==> config.mk <==
export PLATFORM = ihp-sg13g2
export DESIGN_NAME = mips_mc_control
export DESIGN_NICKNAME = d
export VERILOG_FILES = /design/src/rtl/mips_mc_control_pkg.sv /design/src/rtl/mips_mc_control_mem_wait_timer.sv /design/src/rtl/mips_mc_control.sv
export SDC_FILE = /design/constraint.sdc
export NUM_CORES = 1
export LEC_CHECK = 0
export BUFFER_PORTS_ARGS = -buffer_cell sg13g2_buf_2
export CORE_AREA = 20 20 83 86
export DETAILED_ROUTE_END_ITERATION = 10
export DIE_AREA = 0 0 103 106
export GPL_TIMING_DRIVEN = 0
export PLACE_DENSITY_LB_ADDON = 0.08
export SLEW_MARGIN = 10
export SYNTH_ARGS = -nofsm -noshare
export SYNTH_HDL_FRONTEND = slang
export SYNTH_SLANG_ARGS = --single-unit
==> constraint.sdc <==
create_clock -name clk -period 3.75 [get_ports clk]
set_clock_uncertainty 0.15 [all_clocks]
set_input_delay 0.1875 -clock clk [delete_from_list [all_inputs] [get_ports clk]]
set_output_delay 0.1875 -clock clk [all_outputs]
set_load 0.02 [all_outputs]
==> src/rtl/mips_mc_control_pkg.sv <==
// Shared opcodes, funct codes, FSM state encodings and mux select encodings
// for the multi-cycle MIPS control path.
package mips_mc_control_pkg;

  // Primary opcodes (IR[31:26])
  localparam logic [5:0] OP_R     = 6'h00;
  localparam logic [5:0] OP_J     = 6'h02;
  localparam logic [5:0] OP_ADDIU = 6'h09;
  localparam logic [5:0] OP_LW    = 6'h23;
  localparam logic [5:0] OP_SW    = 6'h2B;

  // R-type funct codes (IR[5:0])
  localparam logic [5:0] FN_ADD   = 6'h20;

  // ALU B operand select
  localparam logic [1:0] SRCB_REG  = 2'd0;
  localparam logic [1:0] SRCB_FOUR = 2'd1;
  localparam logic [1:0] SRCB_IMM  = 2'd2;

  // PC source select
  localparam logic PCSRC_ALU  = 1'b0;
  localparam logic PCSRC_JUMP = 1'b1;

  typedef enum logic [3:0] {
    S_RESET    = 4'd0,
    S_FETCH    = 4'd1,
    S_DECODE   = 4'd2,
    S_EXEC_R   = 4'd3,
    S_EXEC_I   = 4'd4,
    S_MEM_ADDR = 4'd5,
    S_MEM_RD   = 4'd6,
    S_MEM_WR   = 4'd7,
    S_WB_R     = 4'd8,
    S_WB_I     = 4'd9,
    S_WB_LD    = 4'd10,
    S_HALT     = 4'd11
  } state_e;

endpackage

==> src/rtl/mips_mc_control_mem_wait_timer.sv <==
// Counts consecutive wait cycles of an outstanding memory request and flags
// expiry once TIMEOUT waits have elapsed without mem_ready.
module mem_wait_timer #(
  parameter int TIMEOUT = 15
) (
  input  logic clk,
  input  logic rst_n,
  input  logic start,   // a memory state is being entered next cycle
  input  logic req,     // a memory request is outstanding this cycle
  input  logic ready,   // memory completes this cycle
  output logic expire
);

  localparam int CW = (TIMEOUT < 1) ? 1 : $clog2(TIMEOUT + 1);
  localparam logic [CW-1:0] LIM = CW'(TIMEOUT);

  logic [CW-1:0] cnt;

  // Expiry is seen in the cycle where the count already holds TIMEOUT, so a
  // ready arriving in that same cycle still completes the transfer.
  assign expire = (TIMEOUT != 0) && req && !ready && (cnt == LIM);

  // Wait-cycle counter: cleared on entry and on completion, saturates at LIM.
  always_ff @(posedge clk or negedge rst_n) begin
    if (!rst_n)                       cnt <= '0;
    else if (start || ready)          cnt <= '0;
    else if (req && (cnt != LIM))     cnt <= cnt + CW'(1);
  end

endmodule

==> src/rtl/mips_mc_control.sv <==
// Multi-cycle control FSM: sequences fetch, decode, execute, memory and
// writeback through a single shared ALU and memory port.
module mips_mc_control
  import mips_mc_control_pkg::*;
#(
  parameter int TIMEOUT = 15
) (
  input  logic       clk,
  input  logic       rst_n,
  input  logic [5:0] opcode,
  input  logic [5:0] funct,
  input  logic       mem_ready,
  output logic       mem_req,
  output logic       mem_we,
  output logic       iord,
  output logic       ir_write,
  output logic       pc_write,
  output logic       pc_src,
  output logic       alu_src_a,
  output logic [1:0] alu_src_b,
  output logic [5:0] alu_opcode,
  output logic [5:0] alu_funct,
  output logic       reg_write,
  output logic       reg_dst,
  output logic       mem_to_reg,
  output logic       instr_done,
  output logic       fault,
  output logic [3:0] state
);

  state_e state_q, state_d;
  logic   fault_q, fault_d;
  logic   mem_phase, tmr_start, tmo;

  // Memory phase is decoded from the registered state alone so the timer
  // never depends on the combinational output block.
  assign mem_phase = (state_q == S_FETCH) || (state_q == S_MEM_RD) ||
                     (state_q == S_MEM_WR);
  assign tmr_start = (state_d != state_q) &&
                     ((state_d == S_FETCH) || (state_d == S_MEM_RD) ||
                      (state_d == S_MEM_WR));

  mem_wait_timer #(.TIMEOUT(TIMEOUT)) u_tmr (
    .clk    (clk),
    .rst_n  (rst_n),
    .start  (tmr_start),
    .req    (mem_phase),
    .ready  (mem_ready),
    .expire (tmo)
  );

  assign state = state_q;
  assign fault = fault_q;

  // State and sticky fault registers.
  always_ff @(posedge clk or negedge rst_n) begin
    if (!rst_n) begin
      state_q <= S_RESET;
      fault_q <= 1'b0;
    end else begin
      state_q <= state_d;
      fault_q <= fault_d;
    end
  end

  // Next-state and control outputs; only FETCH/MEM_WR strobes look at mem_ready.
  always_comb begin
    state_d    = state_q;
    fault_d    = fault_q;
    mem_req    = 1'b0;
    mem_we     = 1'b0;
    iord       = 1'b0;
    ir_write   = 1'b0;
    pc_write   = 1'b0;
    pc_src     = PCSRC_ALU;
    alu_src_a  = 1'b0;
    alu_src_b  = SRCB_REG;
    alu_opcode = 6'h00;
    alu_funct  = 6'h00;
    reg_write  = 1'b0;
    reg_dst    = 1'b0;
    mem_to_reg = 1'b0;
    instr_done = 1'b0;
    case (state_q)
      S_RESET: state_d = S_FETCH;
      S_FETCH: begin
        mem_req    = 1'b1;
        alu_src_b  = SRCB_FOUR;
        alu_opcode = OP_ADDIU;
        if (mem_ready) begin
          ir_write = 1'b1;
          pc_write = 1'b1;
          state_d  = S_DECODE;
        end else if (tmo) begin
          fault_d = 1'b1;
          state_d = S_HALT;
        end
      end
      S_DECODE: begin
        if (opcode == OP_R && funct == FN_ADD)        state_d = S_EXEC_R;
        else if (opcode == OP_ADDIU)                  state_d = S_EXEC_I;
        else if (opcode == OP_LW || opcode == OP_SW)  state_d = S_MEM_ADDR;
        else if (opcode == OP_J) begin
          pc_write   = 1'b1;
          pc_src     = PCSRC_JUMP;
          instr_done = 1'b1;
          state_d    = S_FETCH;
        end else begin
          fault_d = 1'b1;
          state_d = S_HALT;
        end
      end
      S_EXEC_R: begin
        alu_src_a  = 1'b1;
        alu_src_b  = SRCB_REG;
        alu_opcode = OP_R;
        alu_funct  = FN_ADD;
        state_d    = S_WB_R;
      end
      S_EXEC_I, S_MEM_ADDR: begin
        alu_src_a  = 1'b1;
        alu_src_b  = SRCB_IMM;
        alu_opcode = OP_ADDIU;
        if (state_q == S_EXEC_I)  state_d = S_WB_I;
        else if (opcode == OP_SW) state_d = S_MEM_WR;
        else                      state_d = S_MEM_RD;
      end
      S_MEM_RD: begin
        mem_req = 1'b1;
        iord    = 1'b1;
        if (mem_ready) state_d = S_WB_LD;
        else if (tmo) begin
          fault_d = 1'b1;
          state_d = S_HALT;
        end
      end
      S_MEM_WR: begin
        mem_req = 1'b1;
        mem_we  = 1'b1;
        iord    = 1'b1;
        if (mem_ready) begin
          instr_done = 1'b1;
          state_d    = S_FETCH;
        end else if (tmo) begin
          fault_d = 1'b1;
          state_d = S_HALT;
        end
      end
      S_WB_R: begin
        reg_write  = 1'b1;
        reg_dst    = 1'b1;
        instr_done = 1'b1;
        state_d    = S_FETCH;
      end
      S_WB_I: begin
        reg_write  = 1'b1;
        instr_done = 1'b1;
        state_d    = S_FETCH;
      end
      S_WB_LD: begin
        reg_write  = 1'b1;
        mem_to_reg = 1'b1;
        instr_done = 1'b1;
        state_d    = S_FETCH;
      end
      S_HALT:  state_d = S_HALT;
      default: state_d = S_RESET;
    endcase
  end

endmodule

==> flow_summary.yaml, run 1 <==
clock_tree:
  cts_hold_repair.buffers: 0
  cts-root-buf: "buf_2"
  ctsResizeCount: 0
  clkSinkCount: 9
  clk_pin_slew_ns: 0.06
  tritoncts.num_buffers: 3
  htree_num_levels: 1
  clockBufferDepth: 2
  clkLatencyLatePin_ns: 0.16
  tritoncts: "done"
  number_of_buffers_inserted_to_repair_setup_after_cts: 0
drt:
  viasPerCell: 5.730
  route.vias.total: 1123
  routedWlPerCell_um: 22.83
  routed_wl_um: 4475
  drt-pass1-iter-count: 4
  drtAntennaViolNets: 0
  drt_first_iter_violations: 79
  drt_drc_violations_left: 0
sta:
  clock.fmax_ghz: 0.5802
  post_route_setup_tns_ns: 0
  finalMaxSlewViolations: 0
  timing.final.setup_violations: 0
  min_period_over_period: 0.4596
  finalWorstPathRequiredPeriod_ns: 1.723
  max_slew.worst_pin.slew_ns: 0.3859
  timing.final.hold_violations: 0
  fin_ws_ns: 2.027
  drv_fanout: 0
  max-slew-margin-rel: 0.8461
  rsz0062_at_grt: "no"
  holdWs_ns: 0.04190
synth:
  simple_gate_share_of_the_synthesized_area: 0.4373
  fraction_of_the_mapped_netlist_area_in_compound_gates: 0.1554
  synth_area_per_cell_um2: 12.24
  synth.mux.area_fraction: 0.03213
  synthesis.instances: 143
  synth.distinct_cells: 33
  ys_warn_count: 1
  largest_family_of_logic_cells_by_synthesized_area: "simple AND/OR/NAND/NOR gates"
  synth_area_mm2: 0.001751
  synth-seq-area-share: 0.2518
  post_synthesis_share_of_cell_area_spent_on_xor_and_xnor_gates: 0
  ys_seq_elements: 9
placement:
  preCtsSetupSlack_ns: 2.049
  place.port_buffers: 35
  gp_congestion: 0.5455
  dp_cells: 192
  hpwlAfterDp_um: 3660
  placedInstanceArea_mm2: 0.002170
die:
  die_h_um: 106
  die_w_um: 103
  floorplan.initialDensity: 0.4639
  fp.coreArea_mm2: 0.003774
  fp.dieArea_mm2: 0.01092
  placementRows: 16
  floorplan.tapcells: 0
  ioPinCount: 45
pwr:
  total_power_mw: 0.5509
  pwr_density_cell_mw_per_mm2: 250.1
  max-vdd-ir-drop_mv: 2.148
  power_leakage_nw: 106.8
global_routing:
  grt_first_pass_wirelength_um: 7192
  overflow: 0
  grt_max_degree: 9
  grt_use_total: 0.05944
  grt_pass1_vias: 1148
  grt_antenna_before_repair: 0
worst_setup_path:
  critPathCaptureType: "flop"
  worst_ep_arrival_time_ns: 1.62
  critical_path.startpoint_type: "flop"
  crit_path_max_fo: 8
  cp.required_ns: 3.64
  rrSetupSlack_ns: 2.03
  worstSetupPathType: "reg -> reg"
cells_and_area:
  post_layout_cell_count: 196
  final_nets: 212
  layout_commonest_cell: "buf_2"
  mostFrequentLayoutCells: "buf_2, buf_1, nor2_1, nand2_1, inv_1"
  drive_gt1_frac: 0.2704
  final_core_utilization: 0.5837
  diodes_inserted: 0
  area.growth.synth_to_final_pct: 25.80
  fillers: 236
  stdcell_area_mm2: 0.002203
run_status:
  outcome: "finished clean"
run:
  max_cap_viol_count: 0
worst_hold_path:
  hold_path_class: "in -> async"
==> worst max-delay path, cell delays in order (launching register included) <==
cell	delay [ns]
dfrbpq_1	0.20
buf_1	0.14
nand2b_2	0.18
or3_1	0.19
a221oi_1	0.20
nand2b_2	0.16
a221oi_1	0.08
nor4_2	0.19
nor3_1	0.10
==> synthesized netlist by cell type <==
| master | count | share of area |
|---|---|---|
| nand4_1 | 4 | 0.025 |
| dfrbpq_1 | 9 | 0.25 |
| nand2b_2 | 4 | 0.033 |
| or4_1 | 1 | 0.0083 |
| nor2b_2 | 1 | 0.0073 |
| a221oi_1 | 6 | 0.050 |
| buf_2 | 2 | 0.010 |
| nor4_2 | 1 | 0.012 |
| inv_1 | 9 | 0.028 |
| or3_1 | 1 | 0.0073 |
| nor3_2 | 2 | 0.019 |
| a22oi_1 | 3 | 0.019 |
| a21oi_1 | 6 | 0.031 |
| or2_1 | 5 | 0.026 |
| nand2b_1 | 8 | 0.041 |
| nor3_1 | 7 | 0.036 |
| nand2_1 | 11 | 0.046 |
| nor2_1 | 16 | 0.066 |
| and2_1 | 5 | 0.026 |
| o21ai_1 | 8 | 0.041 |
| nor2b_1 | 5 | 0.026 |
| mux2_1 | 2 | 0.021 |
| nor4_1 | 1 | 0.0062 |
| buf_4 | 1 | 0.0083 |
| mux2_2 | 1 | 0.011 |
| buf_1 | 11 | 0.046 |
| a21o_1 | 2 | 0.015 |
| nand3_1 | 3 | 0.016 |
| nand3b_1 | 3 | 0.022 |
| buf_8 | 2 | 0.027 |
| tielo | 1 | 0.0041 |
| and2_2 | 1 | 0.0062 |
| and4_1 | 1 | 0.0083 |
==> final cells by class <==
class | count | area [um^2] | share of cell area
clock buffer | 3 | 27.22 | 0.01236
timing repair buffer | 41 | 361.1 | 0.1639
buffer | 16 | 159.7 | 0.07249
tie | 9 | 65.32 | 0.02965
multi-input combinational | 108 | 1094 | 0.4967
inverter | 9 | 48.99 | 0.02224
sequential | 9 | 440.9 | 0.2002
clock inverter | 1 | 5.443 | 0.002471
==> path summary, 6_finish.rpt <==
kind	startpoint	to	cells after the start
worst max-delay path	state[0]	u_tmr.cnt[0]	8
worst min-delay path	rst_n	u_tmr.cnt[3]	1
worst max register to register	state[0]	u_tmr.cnt[0]	8
worst min register to register	fault	fault	2
max in group asynchronous	rst_n	state[2]	2
min in group clk	fault	fault	2
==> state kept, by name, summed over array words and instances (netlist names) <==
name / flops
u_tmr.cnt: 4
state: 4
fault: 1
==> report_power, final <==
part | total [mW] | internal [mW] | switching (mW)
combinational | 0.336 | 0.143 | 0.193
clock | 0.0380 | 0.0167 | 0.0212
sequential | 0.177 | 0.160 | 0.0165
==> routing by layer <==
metal / track usage / wire (um)
Metal4: 0.0004598 / 72
Metal2: 0.1526 / 2306
Metal5: 0 / 0
Metal3: 0.09348 / 2096
==> cells by family (layout without fill, tap and decap cells) <==
logic type             Yosys count  after routing
buffers and inverters           25             70
AO/OA/AOI/OAI                   25             25
other                            1              9
AND/OR/NAND/NOR                 80             80
flip-flops                       9              9
multiplexers                     3              3
(Power assumes the default switching activity.)
==> run 2: changes to the inputs <==
- ABC_AREA: not set -> 1
- clock period: 3.75 -> 1.44 ns (I/O delays scaled with it)
==> flow_summary.yaml, run 2 <==
run_status:
  outcome: "finished, violations left"
  violations: "negative setup slack"
synth:
  synthesis.instances: 148
  synthTopCellsByCount: "nand2_1, nor2_1, inv_1, nand2_2"
  postSynth.topFlopCell: "dfrbpq_1"
  post_synth_main_area_contributors: "dfrbpq_1, nand2_1, nand2_2"
  synth-seq-area-share: 0.2621
  yosysTopAreaCellShare: 0.2621
  yosysMostFrequentCell: "nand2_1"
  ys_seq_elements: 9
  synth_top_cell_by_area: "dfrbpq_1"
  synth_area_mm2: 0.001682
  ys_warn_count: 1
  synth.distinct_cells: 27
  synth_area_per_cell_um2: 11.36
die:
  die_h_um: 106
  die_w_um: 103
  fp.coreArea_mm2: 0.003774
  ioPinCount: 45
  placementRows: 16
  fp.dieArea_mm2: 0.01092
  floorplan.tapcells: 0
  floorplan.initialDensity: 0.4457
global_routing:
  overflow: 0
  grt_antenna_before_repair: 0
  grt_first_pass_wirelength_um: 7336
  grt_pass1_vias: 1193
  grt_max_degree: 9
  grt_use_total: 0.06059
clock_tree:
  cts-root-buf: "buf_2"
  clockBufferDepth: 2
  tritoncts: "done"
  clk_pin_slew_ns: 0.06
  clkLatencyLatePin_ns: 0.16
  htree_num_levels: 1
  clkSinkCount: 9
  tritoncts.num_buffers: 3
placement:
  dp_cells: 193
  placedInstanceArea_mm2: 0.002070
  gp_congestion: 0.5583
  place.port_buffers: 34
  hpwlAfterDp_um: 3456
pwr:
  power_leakage_nw: 95.66
  max-vdd-ir-drop_mv: 6.575
  pwr_density_cell_mw_per_mm2: 695.4
  total_power_mw: 1.729
worst_setup_path:
  cp.required_ns: 1.32
  worst_path_cell_chain: "buf_8, buf_16, nand3_1, nand2_2, nand3_1, and2_1, nand3_1, nand2b_1, nand2_2, nor2_2, nor2b_2, nor3_2"
  critical_path.startpoint_type: "flop"
  critical-path-slowest-cell: "dfrbpq_2"
  critical-path-max-stage-delay_ns: 0.21
  critPathCaptureType: "flop"
  worst_ep_arrival_time_ns: 1.43
  critical_path.most_common_cell: "nand3_1"
  worstSetupPathType: "reg -> reg"
  crit_path_max_fo: 8
cells_and_area:
  drive_gt1_frac: 0.3966
  final_core_utilization: 0.6587
  multi_input_logic_area_mm2: 0.001058
  final_nets: 248
  seq_area_um2: 448.2
  post_layout_cell_count: 232
  mostFrequentLayoutCells: "buf_2, buf_1, nand2_1, nand2_2"
  stdcell_area_mm2: 0.002486
  layout_commonest_cell: "buf_2"
  diodes_inserted: 0
  area.growth.synth_to_final_pct: 47.79
  fillers: 215
sta:
  drv_fanout: 0
  finalMaxSlewViolations: 0
  timing.final.hold_violations: 0
  min_period_over_period: 1.071
  max-slew-margin-rel: 0.9116
  rsz0062_at_grt: "yes"
  fin_ws_ns: -0.1024
  finalWorstPathRequiredPeriod_ns: 1.542
  max_slew.worst_pin.slew_ns: 0.2216
  clock.fmax_ghz: 0.6483
  timing.final.setup_violations: 6
  post_route_setup_tns_ns: -0.3986
drt:
  drt-pass1-iter-count: 4
  routed_wl_um: 4691
  drtAntennaViolNets: 0
  routedWlPerCell_um: 20.22
  drt_drc_violations_left: 0
  route.vias.total: 1159
  drt_first_iter_violations: 83
  viasPerCell: 4.996
run:
  max_cap_viol_count: 0
worst_hold_path:
  hold_path_class: "in -> reg"
## run 2: per-stage QoR
stage                     hold slack (ns)  setup WS, ns
after floorplan                   0.01901       0.02008
after global placement             0.1224      -0.07205
after detailed placement          0.06249       -0.2439
after CTS                         0.08387      0.003608
after global routing               0.1056       -0.2299
final                             0.08963       -0.1024
## run 2: kinds of logic (layout without fill, tap and decap cells)
family | Yosys count | after routing | synth area share
AND/OR/NAND/NOR | 97 | 97 | 0.5210
buffers and inverters | 29 | 105 | 0.1284
AO/OA/AOI/OAI | 9 | 9 | 0.05823
flip-flops | 9 | 9 | 0.2621
XOR/XNOR | 3 | 3 | 0.02589
other | 1 | 9 | 0.004315
## run 2: per-layer routing
metal,vias up,routed length (um),global-route usage
Metal3,32,2048,0.09414
Metal5,-,0,0
Metal2,510,2469,0.1577
Metal1,617,-,-
Metal4,0,173,0
## run 2: where the power goes
part	internal (mW)	switching (mW)	total [mW]
logic	0.501	0.658	1.16
registers	0.427	0.0458	0.473
clock network	0.0434	0.0528	0.0963
total	0.972	0.757	1.73
## run 2: final timing paths
kind	from	endpoint	slack, ns	cells past startpoint
max in group asynchronous	rst_n	state[1]	0.57	3
worst min register to register	fault	fault	0.16	1
worst min-delay path	opcode[3]	state[0]	0.09	5
worst max register to register	state[1]	u_tmr.cnt[3]	-0.10	12
min in group asynchronous	rst_n	u_tmr.cnt[3]	0.29	2
worst max-delay path	state[1]	u_tmr.cnt[3]	-0.10	12
## run 2: repair_timing
| item | in CTS | in global routing |
|---|---|---|
| cloned | 0 | 0 |
| endpoints found under the setup margin | 6 | 7 |
| pin swaps | 9 | 11 |
| setup buffers | 25 | 13 |
| endpoints found under the hold margin | 2 | 0 |
| gates resized for setup | 11 | 12 |
| hold buffers | 2 | 0 |
## run 2: area by class of cell
class | count | share of cell area
tie | 9 | 0.02628
sequential | 9 | 0.1803
buffer | 12 | 0.04453
multi-input combinational | 109 | 0.4255
inverter | 17 | 0.04307
clock buffer | 3 | 0.01095
timing repair buffer | 72 | 0.2672
clock inverter | 1 | 0.002190
## run 2: worst max-delay path: cells and delay by family, from the launching register on
| family | cells | cell delay, ns |
|---|---|---|
| AND/OR/NAND/NOR | 10 | 0.91 |
| buffers and inverters | 2 | 0.15 |
| flip-flops | 1 | 0.21 |
==> run 3: changes to the inputs <==
- PLACE_DENSITY: not set -> 0.84
- PLACE_DENSITY_LB_ADDON: 0.08 -> not set
==> flow_summary.yaml, run 3 (same netlist as run 2, synthesis figures left out) <==
sta:
  finalWorstPathRequiredPeriod_ns: 1.477
  timing.final.hold_violations: 0
  finalMaxSlewViolations: 0
  rsz0062_at_grt: "yes"
  max_slew.worst_pin.slew_ns: 0.2282
  drv_fanout: 0
  fin_ws_ns: -0.03691
  clock.fmax_ghz: 0.6771
  max-slew-margin-rel: 0.9090
  holdWs_ns: 0.08875
  min_period_over_period: 1.026
  timing.final.setup_violations: 4
die:
  floorplan.initialDensity: 0.4457
  ioPinCount: 45
  fp.coreArea_mm2: 0.003774
  die_h_um: 106
  floorplan.tapcells: 0
  die_w_um: 103
  fp.dieArea_mm2: 0.01092
  placementRows: 16
clock_tree:
  tritoncts.num_buffers: 3
  tritoncts: "done"
  clockBufferDepth: 2
  clkSinkCount: 9
  clk_pin_slew_ns: 0.06
  clkLatencyLatePin_ns: 0.16
  cts-root-buf: "buf_2"
  htree_num_levels: 1
pwr:
  power_leakage_nw: 101.4
  pwr_density_cell_mw_per_mm2: 712.4
  total_power_mw: 1.677
  max-vdd-ir-drop_mv: 5.645
placement:
  hpwlAfterDp_um: 3294
  place.port_buffers: 34
  preCtsSetupSlack_ns: -0.2573
  gp_congestion: 0.5699
worst_setup_path:
  worstSetupPathType: "reg -> reg"
  worst_ep_arrival_time_ns: 1.37
  critical_path.startpoint_type: "flop"
  endpoint_of_the_worst_slack_reg_to_reg_timing_path: "u_tmr.cnt[2]"
  cp.required_ns: 1.33
  rrSetupSlack_ns: -0.04
  crit_path_max_fo: 8
  worst_r2r_path_depth: 13
  critPathCaptureType: "flop"
  r2r-start: "state[1]"
drt:
  drtAntennaViolNets: 0
  drt-pass1-iter-count: 4
  viasPerCell: 5.014
  drt_first_iter_violations: 91
  route.vias.total: 1093
  routed_wl_um: 4369
  routedWlPerCell_um: 20.04
  drt_drc_violations_left: 0
cells_and_area:
  area.growth.synth_to_final_pct: 39.91
  mostFrequentLayoutCells: "buf_2, buf_1, nand2_1, nor2_1, nand2_2"
  layout_commonest_cell: "buf_2"
  diodes_inserted: 0
  drive_gt1_frac: 0.3899
  final_nets: 234
  final_core_utilization: 0.6236
global_routing:
  metal2_usage: 0.1609
  grt_use_total: 0.05780
  grt_max_degree: 9
  grtUsagemetal4: 0
  overflow: 0
  grt_antenna_before_repair: 0
  grt_pass1_vias: 1118
  grt_first_pass_wirelength_um: 7020
  grt.busiest_layer: "Metal2"
  use_metal3: 0.08229
worst_hold_path:
  worstHoldEndpoint: "fault"
  worst_hold_startpoint: "funct[2]"
  timing.hold.worst_path_depth: 5
  hold_path_class: "in -> reg"
run_status:
  violations: "negative setup slack"
  outcome: "finished, violations left"
run:
  max_cap_viol_count: 0
## run 3: changes by cell type in the layout (fill, tap and decap cells not counted), sizes merged
cell / previous run / this run
buf: 85 / 71
## run 3: area by class of cell
| cell class | instances | area, um^2 |
|---|---|---|
| buffer | 12 | 110.7 |
| clock buffer | 3 | 27.22 |
| clock inverter | 1 | 5.443 |
| fill | 217 | 1421 |
| inverter | 17 | 105.2 |
| multi-input combinational | 109 | 1040 |
| sequential | 9 | 448.2 |
| tie | 9 | 65.32 |
| timing repair buffer | 58 | 551.6 |
## run 3: worst max path at each step
stage          startpoint      endpoint  slack, ns  cells past startpoint
4_1_cts          state[2]  u_tmr.cnt[2]      0.004                     13
5_1_grt          state[1]  u_tmr.cnt[2]      -0.15                     12
6_report         state[1]  u_tmr.cnt[2]      -0.04                     13
3_3_place_gp     state[0]  u_tmr.cnt[3]      -0.11                     12
2_1_floorplan    state[0]  u_tmr.cnt[0]       0.02                     12
3_5_place_dp     state[1]  u_tmr.cnt[2]      -0.26                     12
## run 3: repair_timing
action	4_1_cts	5_1_grt
setup buffers	17	3
hold endpoints to repair	2	0
resized for setup	10	6
endpoints found under the setup margin	6	7
pin swaps	8	2
hold buffers	2	0
## run 3: routing by layer
layer / up-vias / wire length [um] / part of all wire
Metal5: - / 6 / 0.0014
Metal4: 2 / 95 / 0.022
Metal3: 28 / 1759 / 0.40
Metal2: 477 / 2508 / 0.57
Metal1: 586 / - / -
## run 3: critical path, stage by stage, from the launching register on
cell      delay [ns]
dfrbpq_2        0.21
buf_8           0.08
buf_16          0.07
nand3_1         0.11
nand2_2         0.06
nand3_1         0.16
nand2_1         0.08
nand2_2         0.06
nand2_2         0.05
nand2_1         0.05
nand3_1         0.06
nor2_2          0.04
nor2b_2         0.12
nor3_2          0.05
## run 3: report_power, final
| group | internal (mW) | switching (mW) |
|---|---|---|
| registers | 0.427 | 0.0423 |
| logic | 0.477 | 0.634 |
| clock network | 0.0434 | 0.0533 |
## run 3: per-stage QoR
step           cells  area (um^2)  setup TNS [ns]
2_1_floorplan    156         1740               0
3_3_place_gp     190         2048         -0.4429
3_5_place_dp     193         2070          -1.020
4_1_cts          216         2306               0
5_1_grt          218         2353         -0.6465
6_report         218         2353         -0.1347
